[src/rtl/demux_pkg.sv]
// Shared constants and slot indexing for the lane demux array.
package demux_pkg;

   localparam logic MODE_EXT = 1'b0;
   localparam logic MODE_RR  = 1'b1;

   // Flat slot number of output k belonging to lane l.
   function automatic int slot_idx(input int lane, input int k, input int fanout);
      return lane * fanout + k;
   endfunction

endpackage

[src/rtl/demux_lane.sv]
// One input lane steered into FANOUT registered one-entry slots, with a
// round-robin pointer and per-target ready.
module demux_lane
   import demux_pkg::*;
#(
   parameter int WIDTH  = 8,
   parameter int FANOUT = 2,
   parameter int SELW   = $clog2(FANOUT)
) (
   input  logic                    clk,
   input  logic                    reset,
   input  logic                    mode,
   input  logic [SELW-1:0]         selector,
   input  logic [WIDTH-1:0]        data_in,
   input  logic                    valid_in,
   output logic                    ready_in,
   output logic [FANOUT*WIDTH-1:0] data_out,
   output logic [FANOUT-1:0]       valid_out,
   input  logic [FANOUT-1:0]       ready_out
);

   logic [SELW-1:0]               rr_ptr_r;
   logic [SELW-1:0]               target_s;
   logic [FANOUT-1:0]             valid_r;
   logic [FANOUT-1:0]             load_s;
   logic [FANOUT-1:0][WIDTH-1:0]  data_r;
   logic                          ready_s;
   logic                          accept_s;

   // Target selection and handshake; ready only looks at the targeted slot.
   always_comb begin
      if (mode == MODE_RR) begin
         target_s = rr_ptr_r;
      end else begin
         target_s = selector;
      end
      ready_s  = !valid_r[target_s] || ready_out[target_s];
      accept_s = valid_in && ready_s;
      load_s   = '0;
      if (accept_s) begin
         load_s[target_s] = 1'b1;
      end else begin
         load_s = '0;
      end
   end

   // Slot registers and round-robin pointer; a load wins over a drain so a
   // simultaneous drain+load keeps valid high.
   always_ff @(posedge clk or negedge reset) begin
      if (!reset) begin
         valid_r  <= '0;
         data_r   <= '0;
         rr_ptr_r <= '0;
      end else begin
         for (int k = 0; k < FANOUT; k++) begin
            if (load_s[k]) begin
               data_r[k]  <= data_in;
               valid_r[k] <= 1'b1;
            end else if (ready_out[k]) begin
               valid_r[k] <= 1'b0;
            end else begin
               valid_r[k] <= valid_r[k];
            end
         end
         if (accept_s && (mode == MODE_RR)) begin
            rr_ptr_r <= rr_ptr_r + SELW'(1);
         end else begin
            rr_ptr_r <= rr_ptr_r;
         end
      end
   end

   assign ready_in  = ready_s;
   assign valid_out = valid_r;
   assign data_out  = data_r;

endmodule

[src/rtl/demux_lane_array.sv]
// LANES independent 1:FANOUT demux lanes; this level only slices the buses.
module demux_lane_array
   import demux_pkg::*;
#(
   parameter int WIDTH  = 8,
   parameter int LANES  = 2,
   parameter int FANOUT = 2,
   parameter int SELW   = $clog2(FANOUT)
) (
   input  logic                          clk,
   input  logic                          reset,
   input  logic                          mode,
   input  logic [SELW-1:0]               selector,
   input  logic [LANES*WIDTH-1:0]        data_in,
   input  logic [LANES-1:0]              valid_in,
   output logic [LANES-1:0]              ready_in,
   output logic [LANES*FANOUT*WIDTH-1:0] data_out,
   output logic [LANES*FANOUT-1:0]       valid_out,
   input  logic [LANES*FANOUT-1:0]       ready_out
);

   for (genvar l = 0; l < LANES; l++) begin : g_lane
      localparam int BASE = slot_idx(l, 0, FANOUT);

      demux_lane #(
         .WIDTH  (WIDTH),
         .FANOUT (FANOUT),
         .SELW   (SELW)
      ) u_lane (
         .clk       (clk),
         .reset     (reset),
         .mode      (mode),
         .selector  (selector),
         .data_in   (data_in[l*WIDTH +: WIDTH]),
         .valid_in  (valid_in[l]),
         .ready_in  (ready_in[l]),
         .data_out  (data_out[BASE*WIDTH +: FANOUT*WIDTH]),
         .valid_out (valid_out[BASE +: FANOUT]),
         .ready_out (ready_out[BASE +: FANOUT])
      );
   end

endmodule
[config.mk]
export PLATFORM = ihp-sg13g2
export DESIGN_NAME = demux_lane_array
export DESIGN_NICKNAME = d
export VERILOG_FILES = /design/src/rtl/demux_pkg.sv /design/src/rtl/demux_lane.sv /design/src/rtl/demux_lane_array.sv
export SDC_FILE = /design/constraint.sdc
export NUM_CORES = 1
export LEC_CHECK = 0
export ABC_CLOCK_PERIOD_IN_PS = 1440
export BUFFER_PORTS_ARGS = -buffer_cell sg13g2_buf_1
export CAP_MARGIN = 40
export CORE_MARGIN = 24
export CORE_UTILIZATION = 45
export CTS_CLUSTER_SIZE = 5
export DETAILED_ROUTE_END_ITERATION = 8
export PLACE_DENSITY = 0.76
export SYNTH_ARGS = -nofsm -noshare
export SYNTH_HDL_FRONTEND = slang
export SYNTH_HIERARCHICAL = 1
export SYNTH_SLANG_ARGS = --single-unit
export TNS_END_PERCENT = 30
[constraint.sdc]
create_clock -name clk -period 1.44 [get_ports clk]
set_input_delay 0.072 -clock clk [delete_from_list [all_inputs] [get_ports clk]]
set_output_delay 0.072 -clock clk [all_outputs]
set_load 0.01 [all_outputs]
[ihp-sg13g2_excerpts/config.mk]
# Excerpt of ihp-sg13g2/config.mk
# A value set with ?= is a default, which the design's own settings replace.
export DONT_USE_CELLS += \
sg13g2_lgcp_1 \
sg13g2_sighold \
sg13g2_slgcp_1 \
sg13g2_dfrbp_2
export CORE_MARGIN ?= 17.5
export PLACE_DENSITY ?= 0.65
export MIN_ROUTING_LAYER    ?= Metal2
export MAX_ROUTING_LAYER    ?= Metal5
[ihp-sg13g2_excerpts/tech.lef]
# Excerpt of ihp-sg13g2/lef/sg13g2_tech.lef
LAYER Metal2
  TYPE ROUTING ;
  DIRECTION VERTICAL ;
  PITCH 0.48 ;
  WIDTH 0.20 ;
END Metal2
LAYER Metal3
  TYPE ROUTING ;
  DIRECTION HORIZONTAL ;
  PITCH 0.42 ;
  WIDTH 0.20 ;
END Metal3
LAYER Metal4
  TYPE ROUTING ;
  DIRECTION VERTICAL ;
  PITCH 0.48 ;
  WIDTH 0.20 ;
END Metal4
LAYER Metal5
  TYPE ROUTING ;
  DIRECTION HORIZONTAL ;
  PITCH 0.42 ;
  WIDTH 0.20 ;
END Metal5
# Excerpt of ihp-sg13g2/lef/sg13g2_stdcell.lef
SITE CoreSite
  CLASS CORE ;
  SIZE 0.48 BY 3.78 ;
END CoreSite
[ihp-sg13g2_excerpts/setRC.tcl]
# Excerpt of ihp-sg13g2/setRC.tcl
# kohm/um and pF/um, for estimates until the routed wires are extracted.
set_layer_rc -layer Metal2 -resistance 2.53519E-03 -capacitance 1.69121E-04
set_layer_rc -layer Metal3 -resistance 1.54329E-03 -capacitance 1.82832E-04
set_layer_rc -layer Metal4 -resistance 6.31424E-04 -capacitance 1.66454E-04
set_layer_rc -layer Metal5 -resistance 6.84051E-04 -capacitance 8.57431E-05
set_wire_rc -signal -resistance 2.07259E-03 -capacitance 1.73072E-04
set_wire_rc -clock -resistance 2.48603E-03 -capacitance 1.44812E-04
[ihp-sg13g2_excerpts/cells.lib]
/* Parts of the Liberty data used for synthesis and timing (excerpt, values as in the source).
   Cells: for some kinds of gate, the type with the most instances after synthesis of run 1. It also
   covers part of the worst setup path after layout of run 1. Some of that path's arcs have their
   delay table, in full. Where several tables fit an arc's edges, the slowest sets its delay; tables
   that set no delay on this path are left out. Other cells, attributes and tables are omitted. */
/* ihp-sg13g2/lib/sg13g2_stdcell_typ_1p20V_25C.lib */
library (sg13g2_stdcell_typ_1p20V_25C) {
  delay_model : table_lookup;
  capacitive_load_unit (1,pf);
  leakage_power_unit : "1pW";
  time_unit : "1ns";
  voltage_unit : "1V";
  input_threshold_pct_fall : 50;
  input_threshold_pct_rise : 50;
  nom_temperature : 25;
  nom_voltage : 1.2;
  output_threshold_pct_fall : 50;
  output_threshold_pct_rise : 50;
  slew_lower_threshold_pct_fall : 20;
  slew_lower_threshold_pct_rise : 20;
  slew_upper_threshold_pct_fall : 80;
  slew_upper_threshold_pct_rise : 80;
  operating_conditions (sg13g2_stdcell_typ_1p20V_25C) {
    process : 1;
    temperature : 25;
    voltage : 1.2;
  }
  lu_table_template (TIMING_DELAY_7x7ds1) {
    variable_1 : input_net_transition;
    variable_2 : total_output_net_capacitance;
  }
  cell (sg13g2_dfrbpq_1) {
    area : 48.9888;
    cell_leakage_power : 510.516;
    pin (Q) {
      direction : "output";
      function : "IQ";
      timing () {
        related_pin : "CLK";
        timing_sense : non_unate;
        timing_type : rising_edge;
        cell_fall (TIMING_DELAY_7x7ds1) {
          index_1 ("0.0186, 0.0966, 0.174, 0.3294, 0.6408, 1.263, 2.5074");
          index_2 ("0.001, 0.0234, 0.039, 0.0648, 0.108, 0.18, 0.3");
          values ( \
            "0.154285, 0.209118, 0.243731, 0.300859, 0.396453, 0.555453, 0.820278", \
            "0.191894, 0.246853, 0.281603, 0.338701, 0.434144, 0.593605, 0.857955", \
            "0.217177, 0.272107, 0.306819, 0.363899, 0.459339, 0.618299, 0.883161", \
            "0.253708, 0.308658, 0.343414, 0.400468, 0.495945, 0.654813, 0.919667", \
            "0.304544, 0.359502, 0.394272, 0.451322, 0.546755, 0.705678, 0.97054", \
            "0.373717, 0.428682, 0.463415, 0.520528, 0.615938, 0.774976, 1.03977", \
            "0.460282, 0.51517, 0.549932, 0.607023, 0.702482, 0.861511, 1.12629" \
          );
        }
      }
    }
    pin (CLK) {
      direction : "input";
      capacitance : 0.00276968;
      rise_capacitance : 0.00296935;
      fall_capacitance : 0.00253673;
    }
    pin (D) {
      direction : "input";
      capacitance : 0.00141962;
      rise_capacitance : 0.00140953;
      fall_capacitance : 0.00142972;
    }
    pin (RESET_B) {
      direction : "input";
      capacitance : 0.00508666;
      rise_capacitance : 0.00509659;
      fall_capacitance : 0.00507838;
    }
    ff (IQ,IQN) {
      clear : "RESET_B'";
      clocked_on : "CLK";
      next_state : "D";
    }
  }
  cell (sg13g2_mux2_1) {
    area : 18.144;
    cell_leakage_power : 246.339;
    pin (X) {
      direction : "output";
      function : "(!S*A0)+(S*A1)";
      timing () {
        related_pin : "S";
        timing_sense : negative_unate;
        timing_type : combinational;
        when : "(A0 * !A1)";
        cell_fall (TIMING_DELAY_7x7ds1) {
          index_1 ("0.0186, 0.0966, 0.174, 0.3294, 0.6408, 1.263, 2.5074");
          index_2 ("0.001, 0.0234, 0.039, 0.0648, 0.108, 0.18, 0.3");
          values ( \
            "0.138607, 0.204684, 0.240811, 0.299048, 0.395457, 0.555442, 0.821987", \
            "0.171992, 0.237997, 0.274246, 0.332492, 0.428918, 0.58914, 0.855724", \
            "0.193266, 0.259153, 0.295551, 0.353757, 0.450214, 0.610351, 0.876965", \
            "0.223782, 0.289763, 0.326061, 0.384371, 0.480781, 0.640974, 0.90745", \
            "0.268417, 0.334422, 0.370815, 0.429111, 0.525507, 0.685743, 0.952196", \
            "0.330238, 0.396961, 0.433315, 0.491585, 0.588106, 0.748273, 1.01484", \
            "0.412935, 0.481315, 0.517845, 0.576458, 0.672935, 0.833431, 1.0999" \
          );
        }
      }
    }
    pin (A0) {
      direction : "input";
      capacitance : 0.00278055;
      rise_capacitance : 0.00282301;
      fall_capacitance : 0.00273808;
    }
    pin (A1) {
      direction : "input";
      capacitance : 0.00288461;
      rise_capacitance : 0.0029269;
      fall_capacitance : 0.00284232;
    }
    pin (S) {
      direction : "input";
      capacitance : 0.00505031;
      rise_capacitance : 0.00509659;
      fall_capacitance : 0.00500403;
    }
  }
  cell (sg13g2_nand2b_1) {
    area : 9.072;
    cell_leakage_power : 128.618;
    pin (Y) {
      direction : "output";
      function : "!(!A_N*B)";
    }
    pin (A_N) {
      direction : "input";
      capacitance : 0.00224218;
      rise_capacitance : 0.0022721;
      fall_capacitance : 0.00221226;
    }
    pin (B) {
      direction : "input";
      capacitance : 0.00302537;
      rise_capacitance : 0.00314371;
      fall_capacitance : 0.00290704;
    }
  }
  cell (sg13g2_nor3_2) {
    area : 16.3296;
    pin (Y) {
      direction : "output";
      function : "!(A+B+C)";
      timing () {
        related_pin : "C";
        timing_sense : negative_unate;
        timing_type : combinational;
        cell_rise (TIMING_DELAY_7x7ds1) {
          index_1 ("0.0186, 0.0966, 0.174, 0.3294, 0.6408, 1.263, 2.5074");
          index_2 ("0.001, 0.0468, 0.078, 0.1296, 0.216, 0.36, 0.6");
          values ( \
            "0.0462979, 0.253526, 0.390759, 0.617562, 0.997037, 1.62928, 2.68308", \
            "0.0695274, 0.282839, 0.420789, 0.648393, 1.02916, 1.66096, 2.71514", \
            "0.0837911, 0.313448, 0.451341, 0.678827, 1.05892, 1.69223, 2.74592", \
            "0.103388, 0.372808, 0.514885, 0.74282, 1.1224, 1.75539, 2.80949", \
            "0.131708, 0.469908, 0.631673, 0.872589, 1.25616, 1.88833, 2.94145", \
            "0.171893, 0.606864, 0.806901, 1.08925, 1.50625, 2.1514, 3.20189", \
            "0.229713, 0.794729, 1.05377, 1.40776, 1.91268, 2.63493, 3.73142" \
          );
        }
      }
    }
    pin (A) {
      direction : "input";
      capacitance : 0.00575969;
      rise_capacitance : 0.00569391;
      fall_capacitance : 0.00582547;
    }
    pin (B) {
      direction : "input";
      capacitance : 0.0057518;
      rise_capacitance : 0.00575015;
      fall_capacitance : 0.00575344;
    }
    pin (C) {
      direction : "input";
      capacitance : 0.00557185;
      rise_capacitance : 0.00574315;
      fall_capacitance : 0.00540054;
    }
  }
}
# The excerpt's cells in the synthesized netlist of run 1
[synth_cells_by_type] lib_cell="dfrbpq_1" n=38 area_um2=1861.6
[synth_cells_by_type] lib_cell="mux2_1" n=32 area_um2=580.6
[synth_cells_by_type] lib_cell="nand2b_1" n=4 area_um2=36.3
[synth_cells_by_type] lib_cell="nor3_2" n=2 area_um2=32.7
[synth_cells_by_type] lib_cell="other types (9)" n=24 area_um2=250.4
[synth_cells_by_type] lib_cell="total" n=100 area_um2=2761.5

# Cell delays on the worst setup path of the routed design of run 1
# Extracted parasitics: loads include the wires, and delays are computed at the effective capacitance, not at the whole load.
[layout_launch] path_type="register to register" launch_clk_at_ns=0.2189
[layout_path_arcs] lib_cell="dfrbpq_1" arc="CLK -> Q" edge_in_out="rise -> fall" wire_delay_in_ns=0.0000 input_slew_ns=0.0418 output_load_pF=0.0135 arc_delay_ns=0.1959
[layout_path_arcs] lib_cell="mux2_2" arc="A1 -> X" edge_in_out="fall -> fall" wire_delay_in_ns=0.0002 input_slew_ns=0.0496 output_load_pF=0.0206 arc_delay_ns=0.1682
[layout_path_arcs] lib_cell="nor3_2" arc="C -> Y" edge_in_out="fall -> rise" wire_delay_in_ns=0.0001 input_slew_ns=0.0618 output_load_pF=0.0596 arc_delay_ns=0.3255
[layout_path_arcs] lib_cell="mux2_1" arc="S -> X" edge_in_out="rise -> fall" wire_delay_in_ns=0.0010 input_slew_ns=0.3933 output_load_pF=0.0053 arc_delay_ns=0.2457
[layout_capture] arrival_time_ns=1.1556 t_required_ns=1.5386 path_slack_ns=0.3830

==> results of run 1 <==
==> flip-flops by register name, summed over array words and instances (netlist names) <==
| signal | count |
|---|---|
| g_lane.u_lane/data_out | 32 |
| g_lane.u_lane/valid_out | 4 |
| g_lane.u_lane/rr_ptr_r | 2 |
==> power breakdown <==
part,internal [uW],switching (uW),total [uW]
Combinational,327,294,621
Clock,233,228,461
Sequential,1880,115,1990
==> cells in the mapped netlist (all sizes together) <==
cell,n,area (um^2)
nor2b,4,36.3
and2,2,18.1
buf,2,18.1
mux2,36,660
nor3,2,32.7
dfrbpq,38,1860
a21oi,2,18.1
nand2,2,14.5
inv,2,10.9
o21ai,2,18.1
nand3,4,36.3
nand2b,4,36.3
==> cell type report <==
cell class | instances | share of cell area
multi-input cells | 58 | 0.256
flip-flops and latches | 38 | 0.547
repair buffers | 71 | 0.152
inverters | 2 | 0.00320
clock inverters | 2 | 0.00320
clock buffers | 9 | 0.0384
==> kinds of logic after synthesis <==
logic type | Yosys count | synth area share
buffers and inverters | 4 | 0.0105
multiplexers | 36 | 0.239
flip-flops | 38 | 0.674
AND/OR/NAND/NOR | 18 | 0.0631
AO/OA/AOI/OAI | 4 | 0.0131
==> metal layers <==
layer	GRT usage	vias up	routed length, um	part of all wire
Metal5	0	-	0	0
Metal2	0.134	459	3290	0.59
Metal4	0	0	44	0.0078
Metal1	-	541	-	-
Metal3	0.0731	5	2270	0.40
==> path summary, 6_finish.rpt <==
| check | startpoint | end | slack, ps | cells past startpoint |
|---|---|---|---|---|
| setup / recovery | g_lane[0].u_lane/rr_ptr_r | g_lane[0].u_lane/data_out[0] | 380 | 3 |
| hold / removal | data_in[9] | g_lane[1].u_lane/data_out[1] | 50 | 2 |
| setup reg to reg | g_lane[0].u_lane/rr_ptr_r | g_lane[0].u_lane/data_out[0] | 380 | 3 |
| hold reg to reg | g_lane[1].u_lane/rr_ptr_r | g_lane[1].u_lane/rr_ptr_r | 310 | 2 |
| max in group asynchronous | reset | g_lane[1].u_lane/valid_out[0] | 830 | 3 |
| min in group asynchronous | reset | g_lane[1].u_lane/data_out[10] | 120 | 1 |
==> through the flow <==
step           utilization  instance area (um^2)  hold WS [ps]  setup WS (ps)  total power [uW]
3_5_place_dp         0.551                  3260           277            347              2660
6_report             0.575                  3400          52.9            383              3080
2_1_floorplan            -                  2760           169            543              2330
5_1_grt              0.575                  3400          28.4            304              3220
4_1_cts              0.575                  3400          41.3            379              3110
3_3_place_gp         0.551                  3260           273            391              2620
==> results by stage, run 1 <==
Placed design:
- Input and output buffers added on the ports amount to 63.
- The half-perimeter wire length after detailed placement is 4.72 mm.
- Counting tap cells, the placed design contains a total of 169 instances.
- The congestion estimate from routability-driven global placement came to 0.529.

Floorplanning:
- The die boundary width is 126 um.
- 64 I/O pins were placed.
- The core outline area is 5910 um^2.
- The starting utilization of the core area is 0.467.
- The floorplan step defined a die boundary enclosing 16000 um^2.
- The flow inserted 0 tap cells.
- From bottom edge to top edge, the die measures 126 um.
- After floorplanning, the core was divided into 20 placement rows.

Clock network:
- The clock latency on the worst-skew pair is 220 ps.
- The number of setup buffers added after CTS is 0.
- The depth of the CTS H-tree is 3.
- Clock tree synthesis inserted a total of 9 buffers.
- The number of gates resized after CTS is 0.
- The number of sinks handled by clock tree synthesis is 38.
- The register clock-pin slew on the reported worst setup and hold paths is 40 ps.
- The longest clock path from root to sink contains 2 buffers.
- The tree is rooted in a buf_4.
- The post-cts hold buffer count is 0.
- TritonCTS built the clock tree.

Timing:
- Dividing the final minimum period by the clock period gives 0.734.
- Based on the critical path, the design can be clocked at up to around 950 MHz.
- Setup violations remaining at the end of the flow were counted as 0.
- The clock arrives with 4.39 ps of skew.
- The total negative slack is 0 ps.
- Setup repair after global routing left no endpoint under its margin.
- Subtracting the final worst setup slack from the clock period gives 1060 ps.
- In this run the tightest slew margin relative to its limit is 0.843.
- At the pin with the least slew margin, the transition time is 393 ps.
- The final count of pins violating max slew came to 0.
- The final hold violation count is 0.
- The number of max-fanout violations in the final report is 0.

Power:
- The static leakage is around 0.18 uW.
- VDD sags by at most 0.00811 V.
- In this run the power density over the cells is 904 nW/um^2.

Setup path:
- The type of the worst setup path is reg -> reg.
- The critical path's top delay family is multiplexers.
- The worst setup path is captured at a flop.
- The kind of start point of the critical path is a flop.
- The arrival time reported for the critical path endpoint is 1160 ps.
- Walking the worst path, the cells encountered are mux2_2, nor3_2, mux2_1.
- For this run, the slowest stage of the critical path takes ~330 ps.
- The buffers plus inverters on the worst setup path is 0.
- The slowest library cell on the worst path is nor3_2.
- The endpoint required time on the critical path is 1540 ps.
- The maximum fanout along the worst path is 8.

Layout:
- The antenna cell count is 0.
- The sequential cells in the finished layout cover a total of approximately 1900 um^2.
- The filler-free cell count of the finished design is 180.
- The total number of nets in the final design is 206.
- Relative to the synthesized area, the layout overhead comes to 23.2%.
- Fill cells in the final layout number 303.
- In the final layout, the multi-input gates occupy 871 um^2.
- In the layout the commonest cells are 70 x buf_1, 38 x dfrbpq_1, 32 x mux2_1, 9 x buf_4.
- The library cell used most frequently in the layout, excluding fill and tap cells, is buf_1.
- In the final layout, the share of cells above drive strength 1 is 0.0889.

Drt:
- The detailed-route wire length per cell is 31.1 um.
- The number of antenna-violating nets in the routed design is 0.
- The detailed router placed approximately 1000 vias in this run.
- The via-per-instance ratio is ~5.6.
- The detailed router finished its first iteration with 32 violations.
- Before antenna repair, the detailed router went through 3 iterations.
- After detailed routing, the number of remaining DRC violations is 0.
- The final layout contains routed wiring with a total length of 5.61 mm.

Global routing:
- Across every metal layer, demand over resource in global routing totals 0.0498.
- The global-route wire length before repair is 8.19 mm.
- Global routing finished with a remaining overflow of 0.
- The number of global-route vias before repair came to around 1100.
- The number of antenna violations at the first check in global routing is 0.
- Entering global routing, the biggest net connects 9 pins.

Synthesis:
- A synthesized cell averages between 20 and 30 um^2.
- Counting every instance in the synthesized netlist gives 100.
- The number of library cell types mapped by synthesis is 13.
- The number of warnings printed during yosys synthesis is 5.
- Of the synthesized area, sequential elements account for 0.674.
- The net count after synthesis is 126.
- Counting flops and latches in the post-synthesis netlist gives 38.
- The post-synthesis cell area is 2760 um^2.

Status:
- The flow ran to the end, and the final reports show no timing, DRC or antenna violations.

Job:
- Max-cap violations in this run came to 0.

Hold path:
- The worst hold-check path type is in -> reg.
No activity file was read; power rests on OpenSTA's default activity.
==> run 2: changes to the inputs <==
--- a/config.mk
+++ b/config.mk
@@ -5,7 +5,7 @@
 export SDC_FILE = /design/constraint.sdc
 export NUM_CORES = 1
 export LEC_CHECK = 0
-export ABC_CLOCK_PERIOD_IN_PS = 1440
+export ABC_CLOCK_PERIOD_IN_PS = 1000
 export BUFFER_PORTS_ARGS = -buffer_cell sg13g2_buf_1
 export CAP_MARGIN = 40
 export CORE_MARGIN = 24
==> constraint.sdc (replaced) <==
create_clock -name clk -period 1 [get_ports clk]
set_input_delay 0.05 -clock clk [delete_from_list [all_inputs] [get_ports clk]]
set_output_delay 0.05 -clock clk [all_outputs]
set_load 0.01 [all_outputs]
==> run 2 against run 1 <==
Effect of this change: utilization up 1.1 points; final area rose by 1.9%; first-iteration DRC count fell by 25%; power rose by 45%; worst hold slack got worse by 18 ps; critical path depth is 1 higher; wire length grew 1.4%; sequential share of layout area is 0.98 points lower; combinational power is 50% higher; non-clock buffer count is 4 higher; cell count is 2.2% higher; largest cell class unchanged; largest power group unchanged.
==> results by stage, run 2 (synthesized netlist as in run 1, its figures left out) <==
Layout:
- Summing all flip-flop and latch instances after layout gives approximately 1900 um^2.
- From synthesis to final layout, the design area changed by 25.6%.
- Summing all non-filler instances in the final layout gives an area of 3470 um^2.
- Summing all multi-input logic gate instances after layout gives between 800 and 900 um^2.
- In the final layout, the share of cells above drive strength 1 is 0.120.
- The leading cell type in the layout, fill and taps excluded is buf_1.
- The antenna cell count is 0.
- Leaving out fill and tap cells, the most frequent cells in the layout are 69 x buf_1, 37 x dfrbpq_1, 32 x mux2_1, 11 x buf_4.
- Measured on the finished design, the core utilization comes to 0.586.
- The flip-flop count of the largest register, all copies and words added is 32.
- Counting the fill cells in the layout gives between 300 and 400.
- The final layout contains 210 nets.

Floorplanning:
- The starting utilization of the core area is 0.467.
- The total area inside the core boundary comes to ~5900 um^2.
- The die boundary width is 126 um.
- The floorplan step defined a die boundary enclosing 16000 um^2.
- In this run the count of I/O pins placed on the die edge is 64.
- The initialized floorplan defines 20 standard-cell rows.
- Across the placement rows, the number of tap cells is 0.
- The chip height is 126 um.

Drt:
- The via total after detailed routing is slightly above 1000.
- After detailed routing, the Metal3 layer carries about 2.2 mm of wire.
- In the final routing, the length of wire on Metal2 measures 3.49 mm.
- The count of nets left with antenna violations once routing finished came out at 0.
- The routed design has 5.69 mm of wire.
- The first-pass iteration count of the detailed router is 4.
- The detailed-route wire length per cell is roughly 30 um.
- The via-per-instance ratio is 5.54.
- The total length of routed Metal4 wires is 8 um.
- In the routed design, unresolved DRC markers number 0.
- The initial DRC count is 24.

Setup path:
- The reg-to-reg endpoint is g_lane[0].u_lane/data_out[8].
- Among cell families on the critical path, the largest total delay comes from multiplexers.
- At the worst endpoint, the required time is 1100 ps.
- The slowest library cell on the worst path is nand3_1.
- The critical path in this run is classified as reg -> reg.
- The number of buffers and inverters on the critical path is 1.
- The maximum fanout along the worst path is 7.
- The worst register-to-register path begins at g_lane[0].u_lane/rr_ptr_r.
- The depth of the most critical reg-to-reg path is 4.
- The worst reg-to-reg setup slack is 70 ps.
- The critical path goes through mux2_2, nand3_1, buf_8, mux2_1.
- The launching element of the worst setup path is g_lane[0].u_lane/rr_ptr_r.
- Following the worst setup path forward leads to its endpoint at g_lane[0].u_lane/data_out[8].
- The total stage count of the critical path is 4.
- STA classifies the critical path startpoint as a flop.
- The worst stage delay on the critical path is 210 ps.
- The arrival time reported for the critical path endpoint is between 1000 and 1500 ps.
- The type of element capturing the critical path is a flop.

Hold path:
- The tightest min-delay check is of the in -> reg type.
- In this run the most critical hold path is launched from data_in[14].

Timing:
- After routing, the total negative slack on setup checks comes to 0 ps.
- The minimum clock period after layout is 926 ps.
- The number of setup violations in the final report is 0.
- The worst slew margin relative to its limit is 0.910.
- Setup repair after global routing left no endpoint under its margin.
- The pin slew with the least headroom to its limit is ~220 ps.
- The number of max-fanout violations in the final report was 0.
- Clock skew on the completed layout was measured at between 6 and 7 ps.
- The final hold violation count is 0.
- On the final layout, the worst hold slack is 34.5 ps.
- The maximum clock frequency is 1080 MHz.
- The share of the clock period used by the worst path is 0.926.
- The final count of pins violating max slew is 0.

Clock network:
- TritonCTS built the clock tree.
- The clock latency on the worst-skew pair is 210 ps.
- The clock tree synthesis step divided the H-tree into 3 levels.
- Hold repair after CTS inserted 0 buffers.
- The number of clock buffers added by TritonCTS is 9.
- Clock-pin slew was measured on the worst setup and hold paths at 40 ps.
- The number of buffers on the longest clock path is 2.
- The cell at the root of the clock tree is buf_4.
- The number of sinks handled by clock tree synthesis is 38.

Power:
- Power spread over the standard cell area amounts to 1290 nW/um^2.
- The design draws 4460 uW.
- The worst vdd rail ir drop is between 0.005 and 0.006 V.
- For this design the static power due to leakage is 0.175 uW.

Placed design:
- The number of port buffers is 63.
- The area after detailed placement is 3320 um^2.
- The final RePlAce weighted congestion is between 0.5 and 0.6.
- The half-perimeter wire length after detailed placement is roughly 4.8 mm.

Global routing:
- The number of global-route vias before repair came to 1202.
- Summed over all layers, the global routing overflow is 0.
- The number of antenna violations at the first check in global routing came to 0.
- The first global-routing pass estimated 8.59 mm of wire.
- The total routing usage reported by global routing is 0.0504.
- Entering global routing, the biggest net connects 9 pins.

Job:
- Across the run, the number of max-cap violations was 0.

Status:
- The run finished with clean final reports.
[run 2: changes by cell type in the layout (fill, tap and decap cells not counted)]
cell	before	now
buf_1	70	69
buf_2	1	3
buf_4	9	11
buf_8	0	1
dfrbpq_1	38	37
dfrbpq_2	0	1
[run 2: cell type report]
class / instances / area share
clock buffers: 9 / 0.0377
clock inverters: 2 / 0.00314
inverters: 2 / 0.00314
multi-input cells: 58 / 0.251
flip-flops and latches: 38 / 0.537
repair buffers: 75 / 0.167
[run 2: where the power goes]
group          internal [uW]  total [uW]  switching (uW)
sequential              2710        2870             164
combinational            495         929             434
clock                    335         658             323
[run 2: layer usage]
layer   share of wire  global-route usage
Metal4         0.0014                   0
Metal5              0                   0
Metal3           0.38              0.0704
Metal2           0.61               0.140
[run 2: worst min-delay path by stage]
| stage | endpoint | slack (ps) | depth (start not counted) |
|---|---|---|---|
| finish | g_lane[1].u_lane/data_out[14] | 30 | 2 |
| detailed placement | g_lane[1].u_lane/data_out[4] | 260 | 2 |
| global placement | g_lane[1].u_lane/data_out[12] | 250 | 2 |
| floorplan | g_lane[0].u_lane/data_out[0] | 150 | 0 |
| CTS | g_lane[0].u_lane/data_out[14] | 30 | 2 |
| global route | g_lane[1].u_lane/data_out[14] | 20 | 2 |
[run 2: timing repair]
action,4_1_cts,5_1_grt
setup endpoints to repair,0,5
setup buffers,0,0
gates resized for setup,0,2
[run 2: through the flow]
step,std cells,setup slack (ps)
after floorplan,100,103
after global placement,173,101
after detailed placement,173,54.0
after CTS,184,34.0
after global routing,184,9.98
final,184,73.9
